The PDK used here is IHP SG13G2 with a modified .lib file: the timing, capacitance and power values were changed, while the .lef, .gds and wire RC files are unchanged. All results below are for the modified .lib, and differ from what the original PDK gives.

--- src/rtl/dev_bus_pkg.sv ---
// Shared definitions for the device-bus master: FSM encoding, default device window,
// timer register map and the address legality helper.
package dev_bus_pkg;

    typedef enum logic [1:0] {
        StIdle  = 2'd0,
        StIssue = 2'd1,
        StResp  = 2'd2
    } state_e;

    localparam logic [31:0] DevBaseDefault  = 32'h0000_7F00;
    localparam logic [31:0] DevLimitDefault = 32'h0000_7F1F;

    // Timer register offsets within each timer block.
    localparam logic [31:0] TimerCtrlOff   = 32'h0;
    localparam logic [31:0] TimerPresetOff = 32'h4;
    localparam logic [31:0] TimerCountOff  = 32'h8;

    localparam logic [31:0] Timer0Base = 32'h0000_7F00;
    localparam logic [31:0] Timer1Base = 32'h0000_7F10;

    function automatic logic addr_legal(input logic [31:0] addr,
                                        input logic [31:0] base,
                                        input logic [31:0] limit);
        return (addr[1:0] == 2'b00) && (addr >= base) && (addr <= limit);
    endfunction

endpackage

--- src/rtl/irq_edge_latch.sv ---
// Rising-edge interrupt latch: pending bits set on a 0->1 input edge, cleared by ack,
// with set winning over a simultaneous ack. IRQ is the OR of unmasked pending bits.
module irq_edge_latch #(
    parameter int unsigned Width = 6
) (
    input  logic             clk,
    input  logic             rst_n,
    input  logic [Width-1:0] hw_int,
    input  logic [Width-1:0] mask,
    input  logic [Width-1:0] ack,
    output logic [Width-1:0] pending,
    output logic             irq
);

    logic [Width-1:0] hist_q;
    logic             armed_q;
    logic [Width-1:0] rise;

    // First cycle after reset only samples history, so lines held high through reset are
    // treated as already seen.
    assign rise = hw_int & ~hist_q & {Width{armed_q}};

    always_ff @(posedge clk) begin
        if (!rst_n) begin
            hist_q  <= '0;
            armed_q <= 1'b0;
            pending <= '0;
        end else begin
            hist_q  <= hw_int;
            armed_q <= 1'b1;
            pending <= (pending & ~ack) | rise;
        end
    end

    assign irq = |(pending & ~mask);

endmodule

--- src/rtl/dev_bus_master.sv ---
// Request/response front end driving a single-cycle device bridge, plus an interrupt latch.
// Optional address window / alignment check enabled by defining DEV_BUS_ADDR_CHECK_EN.
module dev_bus_master
    import dev_bus_pkg::*;
#(
    parameter logic [31:0] DEV_BASE  = DevBaseDefault,
    parameter logic [31:0] DEV_LIMIT = DevLimitDefault
) (
    input  logic        CLK,
    input  logic        RST,

    input  logic        Req_Valid,
    output logic        Req_Ready,
    input  logic        Req_Write,
    input  logic [31:0] Req_Addr,
    input  logic [31:0] Req_WData,

    output logic        Rsp_Valid,
    input  logic        Rsp_Ready,
    output logic [31:0] Rsp_RData,
    output logic        Rsp_Err,

    output logic [31:0] CPU_Addr,
    output logic [31:0] CPU_WD,
    output logic        DEV_WE,
    input  logic [31:0] CPU_RD,
    input  logic [5:0]  HWInt,

    input  logic [5:0]  IRQ_Mask,
    input  logic [5:0]  IRQ_Ack,
    output logic [5:0]  IRQ_Pending,
    output logic        IRQ
);

    state_e state_q;
    logic   wr_q;
    logic   rsp_err_q;
    logic   req_legal;

`ifdef DEV_BUS_ADDR_CHECK_EN
    assign req_legal = addr_legal(Req_Addr, DEV_BASE, DEV_LIMIT);
    assign Rsp_Err   = rsp_err_q;
`else
    logic unused_cfg;
    assign unused_cfg = ^{DEV_BASE, DEV_LIMIT, rsp_err_q};
    assign req_legal  = 1'b1;
    assign Rsp_Err    = 1'b0;
`endif

    assign Req_Ready = (state_q == StIdle);

    always_ff @(posedge CLK) begin
        if (!RST) begin
            state_q   <= StIdle;
            wr_q      <= 1'b0;
            rsp_err_q <= 1'b0;
            Rsp_Valid <= 1'b0;
            Rsp_RData <= '0;
            CPU_Addr  <= '0;
            CPU_WD    <= '0;
            DEV_WE    <= 1'b0;
        end else begin
            unique case (state_q)
                StIdle: begin
                    if (Req_Valid) begin
                        if (req_legal) begin
                            state_q  <= StIssue;
                            wr_q     <= Req_Write;
                            CPU_Addr <= Req_Addr;
                            CPU_WD   <= Req_WData;
                            DEV_WE   <= Req_Write;
                        end else begin
                            // Rejected access skips the bus cycle entirely.
                            state_q   <= StResp;
                            rsp_err_q <= 1'b1;
                            Rsp_RData <= '0;
                            Rsp_Valid <= 1'b1;
                        end
                    end
                end
                StIssue: begin
                    state_q   <= StResp;
                    CPU_Addr  <= '0;
                    CPU_WD    <= '0;
                    DEV_WE    <= 1'b0;
                    rsp_err_q <= 1'b0;
                    Rsp_RData <= wr_q ? 32'h0 : CPU_RD;
                    Rsp_Valid <= 1'b1;
                end
                StResp: begin
                    if (Rsp_Ready) begin
                        state_q   <= StIdle;
                        Rsp_Valid <= 1'b0;
                    end
                end
                default: state_q <= StIdle;
            endcase
        end
    end

    irq_edge_latch #(
        .Width(6)
    ) u_irq (
        .clk    (CLK),
        .rst_n  (RST),
        .hw_int (HWInt),
        .mask   (IRQ_Mask),
        .ack    (IRQ_Ack),
        .pending(IRQ_Pending),
        .irq    (IRQ)
    );

endmodule

--- config.mk ---
export PLATFORM = ihp-sg13g2
export DESIGN_NAME = dev_bus_master
export DESIGN_NICKNAME = d
export VERILOG_FILES = /design/src/rtl/dev_bus_pkg.sv /design/src/rtl/irq_edge_latch.sv /design/src/rtl/dev_bus_master.sv
export SDC_FILE = /design/constraint.sdc
export NUM_CORES = 1
export LEC_CHECK = 0
export BUFFER_PORTS_ARGS = -buffer_cell sg13g2_buf_2
export CORE_MARGIN = 20
export CORE_UTILIZATION = 54
export CTS_BUF_LIST = sg13g2_buf_4
export CTS_CLUSTER_SIZE = 5
export DETAILED_ROUTE_END_ITERATION = 7
export LIB_FILES = /design/modified/sg13g2_stdcell_typ_1p20V_25C.lib
export PLACE_DENSITY = 0.93
export SLEW_MARGIN = 30
export SYNTH_ARGS = -nofsm -noshare
export SYNTH_HDL_FRONTEND = slang
export SYNTH_SLANG_ARGS = --single-unit
--- constraint.sdc ---
create_clock -name CLK -period 1.88 [get_ports CLK]
set_input_delay 0.094 -clock CLK [delete_from_list [all_inputs] [get_ports CLK]]
set_output_delay 0.094 -clock CLK [all_outputs]
set_load 0.03 [all_outputs]
--- ihp-sg13g2_excerpts/config.mk ---
# Excerpt of ihp-sg13g2/config.mk
# The design's config.mk overrides what is set with ?=.
export DONT_USE_CELLS += \
sg13g2_lgcp_1 \
sg13g2_sighold \
sg13g2_slgcp_1 \
sg13g2_dfrbp_2
export IO_PLACER_V ?= Metal2
export IO_PLACER_H ?= Metal3
export MIN_ROUTING_LAYER    ?= Metal2
export MAX_ROUTING_LAYER    ?= Metal5
--- ihp-sg13g2_excerpts/tech.lef ---
# Excerpt of ihp-sg13g2/lef/sg13g2_tech.lef
LAYER Metal2
  TYPE ROUTING ;
  DIRECTION VERTICAL ;
  PITCH 0.48 ;
  WIDTH 0.20 ;
END Metal2
LAYER Metal3
  TYPE ROUTING ;
  DIRECTION HORIZONTAL ;
  PITCH 0.42 ;
  WIDTH 0.20 ;
END Metal3
LAYER Metal4
  TYPE ROUTING ;
  DIRECTION VERTICAL ;
  PITCH 0.48 ;
  WIDTH 0.20 ;
END Metal4
LAYER Metal5
  TYPE ROUTING ;
  DIRECTION HORIZONTAL ;
  PITCH 0.42 ;
  WIDTH 0.20 ;
END Metal5
# Excerpt of ihp-sg13g2/lef/sg13g2_stdcell.lef
SITE CoreSite
  CLASS CORE ;
  SIZE 0.48 BY 3.78 ;
END CoreSite
--- ihp-sg13g2_excerpts/setRC.tcl ---
# Excerpt of ihp-sg13g2/setRC.tcl
# Resistance in kohm and capacitance in pF, per um of wire. Final timing uses extracted values instead.
set_layer_rc -layer Metal2 -resistance 2.53519E-03 -capacitance 1.69121E-04
set_layer_rc -layer Metal3 -resistance 1.54329E-03 -capacitance 1.82832E-04
set_layer_rc -layer Metal4 -resistance 6.31424E-04 -capacitance 1.66454E-04
set_layer_rc -layer Metal5 -resistance 6.84051E-04 -capacitance 8.57431E-05
set_wire_rc -signal -resistance 2.07259E-03 -capacitance 1.73072E-04
set_wire_rc -clock -resistance 2.48603E-03 -capacitance 1.44812E-04
--- ihp-sg13g2_excerpts/modified/cells.lib ---
/* Modified .lib (not the original IHP SG13G2 values) */
/* Excerpt of the modified library that the flow read. It holds, for a selection of cell families,
   the type with the most total area after synthesis. It also covers part of the worst setup path
   after synthesis. Delay tables are given for some arcs of that path, cut to the rows and columns
   near its slews and loads. Of an arc's conditions, only those that set its delay on the path are
   kept. Further tables are examples, with their first few index points only. Other cells,
   attributes and tables are omitted. */
/* /design/modified/sg13g2_stdcell_typ_1p20V_25C.lib (modified) */
library (sg13g2_stdcell_typ_1p20V_25C) {
  delay_model : table_lookup;
  capacitive_load_unit (1,pf);
  leakage_power_unit : "1pW";
  time_unit : "1ns";
  voltage_unit : "1V";
  nom_voltage : 1.2;
  power_lut_template (POWER_7x7ds1) {
    variable_1 : input_transition_time;
    variable_2 : total_output_net_capacitance;
  }
  lu_table_template (TIMING_DELAY_7x7ds1) {
    variable_1 : input_net_transition;
    variable_2 : total_output_net_capacitance;
  }
  power_lut_template (passive_POWER_7x1ds1) {
    variable_1 : input_transition_time;
  }
  cell (sg13g2_a21oi_1) {
    area : 9.072;
    cell_leakage_power : 117.911;
    pin (Y) {
      direction : "output";
      function : "!((A1*A2)+B1)";
      max_capacitance : 0.3;
      timing () {
        related_pin : "A1";
        timing_sense : negative_unate;
        timing_type : combinational;
        cell_rise (TIMING_DELAY_7x7ds1) {
          index_1 ("0.0186, 0.0966, 0.174");
          index_2 ("0.001, 0.0234");
          values ( \
            "0.073649, 0.280564", \
            "0.114057, 0.331524", \
            "0.136176, 0.37437" \
          );
        }
      }
    }
    pin (A1) {
      direction : "input";
      capacitance : 0.00298378;
    }
    pin (A2) {
      direction : "input";
      capacitance : 0.003019;
    }
    pin (B1) {
      direction : "input";
      capacitance : 0.00284951;
    }
  }
  cell (sg13g2_and2_1) {
    area : 9.072;
    cell_leakage_power : 177.517;
    pin (X) {
      direction : "output";
      function : "(A*B)";
      max_capacitance : 0.3;
      timing () {
        related_pin : "A";
        timing_sense : positive_unate;
        timing_type : combinational;
        cell_rise (TIMING_DELAY_7x7ds1) {
          index_1 ("0.0186, 0.0966, 0.174");
          index_2 ("0.001, 0.0234, 0.039");
          values ( \
            "0.0855238, 0.174256, 0.230633", \
            "0.127048, 0.217036, 0.273315", \
            "0.154298, 0.245352, 0.301922" \
          );
        }
      }
    }
    pin (A) {
      direction : "input";
      capacitance : 0.00264426;
    }
    pin (B) {
      direction : "input";
      capacitance : 0.00263756;
    }
  }
  cell (sg13g2_buf_1) {
    area : 7.2576;
    pin (X) {
      direction : "output";
      function : "A";
      max_capacitance : 0.3;
      timing () {
        related_pin : "A";
        timing_sense : positive_unate;
        timing_type : combinational;
        cell_rise (TIMING_DELAY_7x7ds1) {
          index_1 ("0.0966, 0.174");
          index_2 ("0.039, 0.0648");
          values ( \
            "0.26231, 0.359978", \
            "0.291506, 0.389339" \
          );
        }
      }
    }
    pin (A) {
      direction : "input";
      capacitance : 0.00208232;
    }
  }
  cell (sg13g2_buf_8) {
    area : 23.5872;
    cell_leakage_power : 609.567;
    pin (X) {
      direction : "output";
      function : "A";
      max_capacitance : 2.4;
    }
    pin (A) {
      direction : "input";
      capacitance : 0.00788052;
    }
  }
  cell (sg13g2_dfrbpq_1) {
    area : 48.9888;
    cell_leakage_power : 622.83;
    pin (Q) {
      direction : "output";
      function : "IQ";
      max_capacitance : 0.3;
      timing () {
        related_pin : "CLK";
        timing_sense : non_unate;
        timing_type : rising_edge;
        cell_fall (TIMING_DELAY_7x7ds1) {
          index_1 ("0.0186, 0.0966, 0.174");
          index_2 ("0.001, 0.0234");
          values ( \
            "0.155828, 0.211209", \
            "0.193813, 0.249322", \
            "0.219349, 0.274828" \
          );
        }
      }
    }
    pin (CLK) {
      direction : "input";
      capacitance : 0.00373907;
      internal_power () {
        rise_power (passive_POWER_7x1ds1) {
          index_1 ("0.0186, 0.0966, 0.174");
          values ( \
            "0.00718042, 0.00692933, 0.00694648" \
          );
        }
      }
    }
    pin (D) {
      direction : "input";
      capacitance : 0.00191649;
    }
    pin (RESET_B) {
      direction : "input";
      capacitance : 0.00686699;
    }
    ff (IQ,IQN) {
      clear : "RESET_B'";
      clocked_on : "CLK";
      next_state : "D";
    }
  }
  cell (sg13g2_inv_1) {
    area : 5.4432;
    cell_leakage_power : 39.062;
    pin (Y) {
      direction : "output";
      function : "!(A)";
      max_capacitance : 0.3;
      timing () {
        related_pin : "A";
        timing_sense : negative_unate;
        timing_type : combinational;
        cell_rise (TIMING_DELAY_7x7ds1) {
          index_1 ("0.0186, 0.0966, 0.174");
          index_2 ("0.001, 0.0234, 0.039");
          values ( \
            "0.0230325, 0.0950845, 0.143513", \
            "0.0446134, 0.142664, 0.193023", \
            "0.0553944, 0.180354, 0.236585" \
          );
        }
      }
    }
    pin (A) {
      direction : "input";
      capacitance : 0.00378503;
    }
  }
  cell (sg13g2_nand3_1) {
    area : 9.072;
    cell_leakage_power : 54.0546;
    pin (Y) {
      direction : "output";
      function : "!(A*B*C)";
      max_capacitance : 0.3;
      timing () {
        related_pin : "B";
        timing_sense : negative_unate;
        timing_type : combinational;
        cell_fall (TIMING_DELAY_7x7ds1) {
          index_1 ("0.3294, 0.6408, 1.263");
          index_2 ("0.001, 0.0234");
          values ( \
            "0.168554, 0.435023", \
            "0.213697, 0.557921", \
            "0.27894, 0.741336" \
          );
        }
      }
      internal_power () {
        related_pin : "C";
        rise_power (POWER_7x7ds1) {
          index_1 ("0.0186, 0.0966");
          index_2 ("0.001, 0.0234");
          values ( \
            "0.00162986, 0.00163812", \
            "0.00148273, 0.00156418" \
          );
        }
      }
    }
    pin (A) {
      direction : "input";
      capacitance : 0.00290857;
    }
    pin (B) {
      direction : "input";
      capacitance : 0.00303958;
    }
    pin (C) {
      direction : "input";
      capacitance : 0.00300896;
    }
  }
  cell (sg13g2_nor2_1) {
    area : 7.2576;
    cell_leakage_power : 75.4604;
    pin (Y) {
      direction : "output";
      function : "!(A+B)";
      max_capacitance : 0.3;
    }
    pin (A) {
      direction : "input";
      capacitance : 0.00294946;
    }
    pin (B) {
      direction : "input";
      capacitance : 0.00283149;
    }
  }
  cell (sg13g2_nor2_2) {
    area : 10.8864;
    pin (Y) {
      direction : "output";
      function : "!(A+B)";
      max_capacitance : 0.3;
      timing () {
        related_pin : "A";
        timing_sense : negative_unate;
        timing_type : combinational;
        cell_rise (TIMING_DELAY_7x7ds1) {
          index_1 ("0.0186, 0.0966");
          index_2 ("0.001, 0.0234");
          values ( \
            "0.0539706, 0.145498", \
            "0.0859375, 0.18755" \
          );
        }
      }
    }
    pin (A) {
      direction : "input";
      capacitance : 0.00562922;
    }
    pin (B) {
      direction : "input";
      capacitance : 0.00543619;
    }
  }
  cell (sg13g2_o21ai_1) {
    area : 9.072;
    cell_leakage_power : 155.767;
    pin (Y) {
      direction : "output";
      function : "!((A1+A2)*B1)";
      max_capacitance : 0.3;
      timing () {
        related_pin : "B1";
        timing_sense : negative_unate;
        timing_type : combinational;
        when : "(!A1 * A2)";
        cell_rise (TIMING_DELAY_7x7ds1) {
          index_1 ("0.0966, 0.174, 0.3294");
          index_2 ("0.001, 0.0234");
          values ( \
            "0.0754879, 0.222357", \
            "0.0943936, 0.27701", \
            "0.121188, 0.36478" \
          );
        }
      }
      internal_power () {
        related_pin : "B1";
        rise_power (POWER_7x7ds1) {
          index_1 ("0.0186, 0.0966");
          index_2 ("0.001, 0.0234");
          values ( \
            "0.00193328, 0.00251954", \
            "0.0017582, 0.0022501" \
          );
        }
      }
    }
    pin (A1) {
      direction : "input";
      capacitance : 0.00316926;
    }
    pin (A2) {
      direction : "input";
      capacitance : 0.00314016;
    }
    pin (B1) {
      direction : "input";
      capacitance : 0.00301705;
    }
  }
  cell (sg13g2_tiehi) {
    area : 7.2576;
    cell_leakage_power : 51.6788;
    pin (L_HI) {
      direction : "output";
      function : "1";
    }
  }
}
# results with the modified .lib
### Word level (Yosys, flattened, before mapping)

Cells that the tools add are included.
W data, S select, Z words.

* flip-flop bits (word level): 114
* output and inout port bits: 107
* logic and storage cells: 43

* eq/ne operators: 4
* muxes and demuxes: 13
* bitwise operators: 8
* reduce and logical (&&, ||, !) cells: 8

Operators with widths (count)
* $pmux W32 S2: 2
* $mux W32: 3
* $and A6 B6 Y6: 4
* $not A6 Y6: 3
* $reduce_and A2 Y1: 4
* $or A6 B6 Y6: 1
* $pmux W2 S3: 1
* $reduce_or A6 Y1: 1
* $mux W2: 2
* $ne A2 B2 Y1 const B: 2
* $pmux W1 S2: 2
* $reduce_bool A2 Y1: 2
* $mux W1: 3
* $eq A2 B1 Y1 const B: 1
* $eq A2 B2 Y1 const B: 1
* $logic_not A2 Y1: 1

### Longest topological paths before layout

* word-level depth: 4
* gate-level depth with buffers: 5
* gate-level depth less buffers: 3

### By module

From an unflattened synthesis, not the netlist that was laid out.

* cell total of the unflattened synthesis: 517
* area total of the unflattened synthesis: 9556.1 um^2

By module, submodules not included
* dev_bus_master: times used 1, cells an instance 463, area an instance 8564.0 um^2, seq. area each 4947.9 um^2
* irq_edge_latch: times used 1, cells an instance 54, area an instance 992.2 um^2, seq. area each 636.9 um^2

### Worst setup path after synthesis

No wires, ideal clock.

* kind: flip-flop to flip-flop
* start: register state_q[1]
* end: register CPU_Addr[23]
* library setup time: 140 ps
* data arrival time: 938 ps
* setup slack: 802 ps
* cell stages (with the launch flop): 5
* path buffers: 1
* period minus slack after synthesis: 1078 ps
* cell sequence: dfrbpq_1 -> nor2_2 -> buf_1 -> nand3_1 -> o21ai_1

* longest elaborated chain between the ends: 3
* elaborated cells on any way between the ends: 6
* classes of those cells: 2 x eq/ne; 1 x mux; 3 x reduce/logical

RTL lines
* from (decl): line dev_bus_master.sv:35 `state_e state_q;`
* from (signal assigned): line dev_bus_master.sv:54 `state_q <= StIdle;`
* from (signal assigned): line dev_bus_master.sv:67 `state_q <= StIssue;`
* from (signal assigned): line dev_bus_master.sv:74 `state_q <= StResp;`
* $logic_not A2 Y1 *
* net Req_Ready: line dev_bus_master.sv:13 `output logic Req_Ready,`
* $ne A2 B2 Y1 (no source line) or $reduce_bool A2 Y1 (tied branches)
* $reduce_and A2 Y1 (no source line)
* to (signal assigned): line dev_bus_master.sv:69 `CPU_Addr <= Req_Addr;`
* to (decl): line dev_bus_master.sv:23 `output logic [31:0] CPU_Addr,`

Mark *: on every way through the listed nets, which the timed path passes. The rest lies on a longest branch.
A chain may end at the register's enable or synchronous reset.

### Final worst setup path

* start: register state_q[1]
* end: register wr_q

* longest elaborated chain between the ends: 2

RTL lines
* $logic_not A2 Y1: line dev_bus_master.sv:63 `unique case (state_q)`
* $reduce_and A2 Y1 (no source line)
* to (signal assigned): line dev_bus_master.sv:68 `wr_q <= Req_Write;`
* to (decl): line dev_bus_master.sv:36 `logic wr_q;`

Every way passes these cells.

### Cells and area after synthesis, for the excerpt's cell types

Instances and area
* dfrbpq_1: count 114, area 5584.7 um^2
* o21ai_1: count 67, area 607.8 um^2
* nand3_1: count 64, area 580.6 um^2
* inv_1: count 70, area 381.0 um^2
* a21oi_1: count 39, area 353.8 um^2
* buf_8: count 9, area 212.3 um^2
* buf_1: count 14, area 101.6 um^2
* and2_1: count 9, area 81.6 um^2
* nor2_1: count 2, area 14.5 um^2
* nor2_2: count 1, area 10.9 um^2
* tiehi: count 1, area 7.3 um^2
* types not in the excerpt (11): count 105, area 1065.0 um^2
* total: count 495, area 9001.2 um^2

### Slew, load and delay along the worst setup path after synthesis

No wires, ideal clock.

* kind: flip-flop to flip-flop
* launch clock arrival: 0.0000 ns

Arcs
* dfrbpq_1: arc CLK->Q, edge in and out rise->fall, input transition 0.0000 ns, load 0.0215 pF, cell delay 0.1974 ns, arrival at the output 0.1974 ns
* nor2_2: arc A->Y, edge in and out fall->rise, input transition 0.0740 ns, load 0.0120 pF, cell delay 0.1251 ns, arrival at the output 0.3224 ns
* buf_1: arc A->X, edge in and out rise->rise, input transition 0.1000 ns, load 0.0578 pF, cell delay 0.3348 ns, arrival at the output 0.6573 ns
* nand3_1: arc B->Y, edge in and out rise->fall, input transition 0.3300 ns, load 0.0029 pF, cell delay 0.1916 ns, arrival at the output 0.8489 ns
* o21ai_1: arc B1->Y, edge in and out fall->rise, input transition 0.1268 ns, load 0.0019 pF, cell delay 0.0894 ns, arrival at the output 0.9382 ns

* data arrival time: 0.9382 ns
* data required time: 1.7404 ns
* setup slack: 0.8022 ns

# results with the modified .lib
==> out/metrics.csv <==
metric;value;unit
proportion of layout cells with a drive suffix above 1;27.1;%
Synth Cell Area;0.00900;mm²
drt pass-1 iters;4;
CP endpoint;wr_q;
Port-buffer cells;224;
clock root cell;buf_4;
Setup CP Type;flop to flop;
GRT Metal3 Usage;20.7;%
Metal2 GRT Util;42.1;%
DRC;0;
kind of end point of the critical path;flop;
most used routing layer;Metal2;
Setup Skew;0.0268;ns
H-tree depth;5;
clk sinks;114;
placed insts;848;
Die ar.;0.0286;mm²
Seq/Total Area, Yosys;62.0;%
Tcrit/Tclk final;91.4;%
clock power share;36.6;%
DR vias;6132;
Final Non-Filler Cells;1025;
number of global-route vias before repair;6055;
Int Pwr;3.39;mW
Yosys top cell by area;dfrbpq_1;
core area;0.0160;mm²
Max-cap violations;0;
Final GP Congestion;0.624;
failing checks;max-fanout violations;
yosys warns;1;
Metal4 Use GR;3.79;%
endpoints failing hold;0;
VDD IR-drop max;10000;µV
Max Fanout on Critical Path;8;
ranking of synthesized cells by area;dfrbpq_1 62%, o21ai_1 6.8%, nand3_1 6.5%;
initial antenna violation count;0;
Net Switching;1.39;mW
Sw Share;29.1;%
Worst-Margin Slew;0.265;ns
Yosys reg bits;114;
Final min period;1.72;ns
DP HPWL;18900;µm
Via density;5.98;
Worst R2R End;wr_q;
Die Ht;169;µm
reg2reg start;state_q[1];
startpoint types;flop;
Crit-path slowest cell;dlygate4sd3_1;
CTS max path bufs;3;
clock-pin transition on the worst setup and hold timing paths;0.06;ns
share of the synthesized area in the top cell type;62.0;%
Initial Util;56.1;%
number of distinct library cells after synthesis;22;
Cell Pwr Density;331;mW/mm²
Stages on worst setup path;5;
Mean Syn Cell Area;18.2;µm²
Worst Setup SP;state_q[1];
Post-Route WL;34100;µm
status;finished with violations;
setup tns final;0;ns
Worst Path Required;2.26;ns
Final Worst Setup Slack;0.162;ns
pre-CTS WS;0.331;ns
DR WL/cell;33.3;µm
hold crit path type;input port to flop;
Flop pwr share;47.8;%
CP cell instances;nor2_2, buf_2, nand4_1, dlygate4sd3_1, o21ai_1;
setup slack, reg-to-reg;0.16;ns
fin util;90.0;%
Area Growth Syn to Fin;60.5;%
CTS tree;done;
dominant synthesized flop cell;dfrbpq_1;
first-pass GRT wire length;49000;µm
fmax;582;MHz
Slew HR;89.4;%
slowest stage delay, CP;0.59;ns
P_leak;242;nW
DRT iter0 DRCs;468;
clock latency on the worst-skew pair;0.55;ns
WP buf/inv;2;
max-slew violations;0;
antenna-violating nets left;0;
post-synthesis instance total;495;
RSZ-0062 raised after global routing;false;
pins over their fanout limit;1;
antenna cells;0;
FP Rows;33;
Die X;169;µm
Final #Nets;1132;
GRT Overall Usage;15.9;%
Worst EP arrival;2.10;ns
setup violators final;0;
Logic pwr share;15.6;%
n_taps;0;
cts bufs inserted;49;
largest net degree at the start of global routing;17;
Congestion Overflow GR;0;
R2R cell count;5;
Top delay family on crit path;buffers and inverters;
num ports;226;
[flip-flops by register name, summed over array words and instances (netlist names)]
register,cells
CPU_Addr,32
DEV_WE,1
u_irq.hist_q,6
Rsp_RData,32
state_q,2
CPU_WD,32
u_irq.pending,6
Rsp_Valid,1
u_irq.armed_q,1
wr_q,1
[final cells by class]
type	count	area, µm²
fill	390	1600
clock buffer	49	711
inverter	70	381
multi-input combinational	271	2550
timing repair buffer	392	4310
tie	115	835
sequential	114	5580
clock inverter	14	76.2
[worst min path at each step]
stage	startpoint	endpoint	depth (start not counted)
finish	HWInt[1]	u_irq.hist_q[1]	3
global route	HWInt[1]	u_irq.hist_q[1]	3
CTS	HWInt[3]	u_irq.hist_q[3]	3
detailed placement	HWInt[2]	u_irq.hist_q[2]	2
global placement	HWInt[3]	u_irq.hist_q[3]	2
floorplan	RST	u_irq.armed_q	0
[logic make-up after synthesis]
| logic type | Yosys count | share of synthesized area [%] |
|---|---|---|
| other | 2 | 0.161 |
| AOI/OAI and AO/OA | 109 | 11.1 |
| DFF | 114 | 62.0 |
| and+or+nand+nor | 162 | 17.2 |
| buffers and inverters | 108 | 9.47 |
[placed cells by master (no fill, tap or decap)]
| cell type | netlist | final |
|---|---|---|
| nand2b_1 | 10 | 10 |
| buf_4 | 4 | 49 |
| nor2_1 | 2 | 2 |
| and2_1 | 9 | 9 |
| dfrbpq_1 | 114 | 114 |
| o21ai_1 | 67 | 67 |
| buf_2 | 11 | 226 |
| nand2_1 | 34 | 34 |
| nand3_1 | 64 | 64 |
| tielo | 1 | 1 |
| buf_8 | 9 | 1 |
| nand3b_1 | 38 | 38 |
| inv_1 | 70 | 84 |
| tiehi | 1 | 114 |
| dlygate4sd3_1 | 0 | 114 |
| a22oi_1 | 2 | 2 |
| nand4_1 | 2 | 2 |
| a21oi_1 | 39 | 39 |
| a221oi_1 | 1 | 1 |
| buf_1 | 14 | 51 |
| nor2_2 | 1 | 1 |
| nor2b_1 | 1 | 1 |
| nor2b_2 | 1 | 1 |
[metrics by stage]
step | hold WS (ns) | total power [mW] | instance area [µm²]
2_1_floorplan | 0.127 | 2.63 | 9820
3_3_place_gp | 0.305 | 2.83 | 11800
3_5_place_dp | 0.306 | 2.86 | 11800
4_1_cts | 0.277 | 4.61 | 14400
5_1_grt | 0.280 | 4.93 | 14400
6_report | 0.315 | 4.78 | 14400
[repair_timing]
item,CTS,global route
resized for setup,0,1
setup buffers,0,0
hold endpoints to repair,113,0
hold buffers,114,0
setup endpoints to repair,0,2
[synthesized netlist by cell type (4+ instances only)]
library cell and number:
buf_2 11, a21oi_1 39, buf_8 9, and2_1 9
nand2b_1 10, nand2_1 34, buf_4 4, buf_1 14
dfrbpq_1 114, inv_1 70, nand3_1 64, o21ai_1 67
nand3b_1 38
[power by group through the flow]
stage	logic [mW]	registers (mW)	clock network [mW]
floorplan	0.227	2.40	0
global placement	0.527	2.30	0
detailed placement	0.548	2.31	0
CTS	0.687	2.28	1.65
global route	0.789	2.29	1.85
finish	0.746	2.29	1.75
[metal layers]
metal / routed length [µm] / vias up
Metal5: 34 / -
Metal4: 4270 / 4
Metal3: 13200 / 515
Metal2: 16600 / 2952
Metal1: - / 2661
[tightest hold or removal path, delay by kind of cell]
kind                   cells  cell delay [ns]
buffers and inverters      2             0.63
AND/OR/NAND/NOR            1             0.09
(Power assumes the default switching activity.)
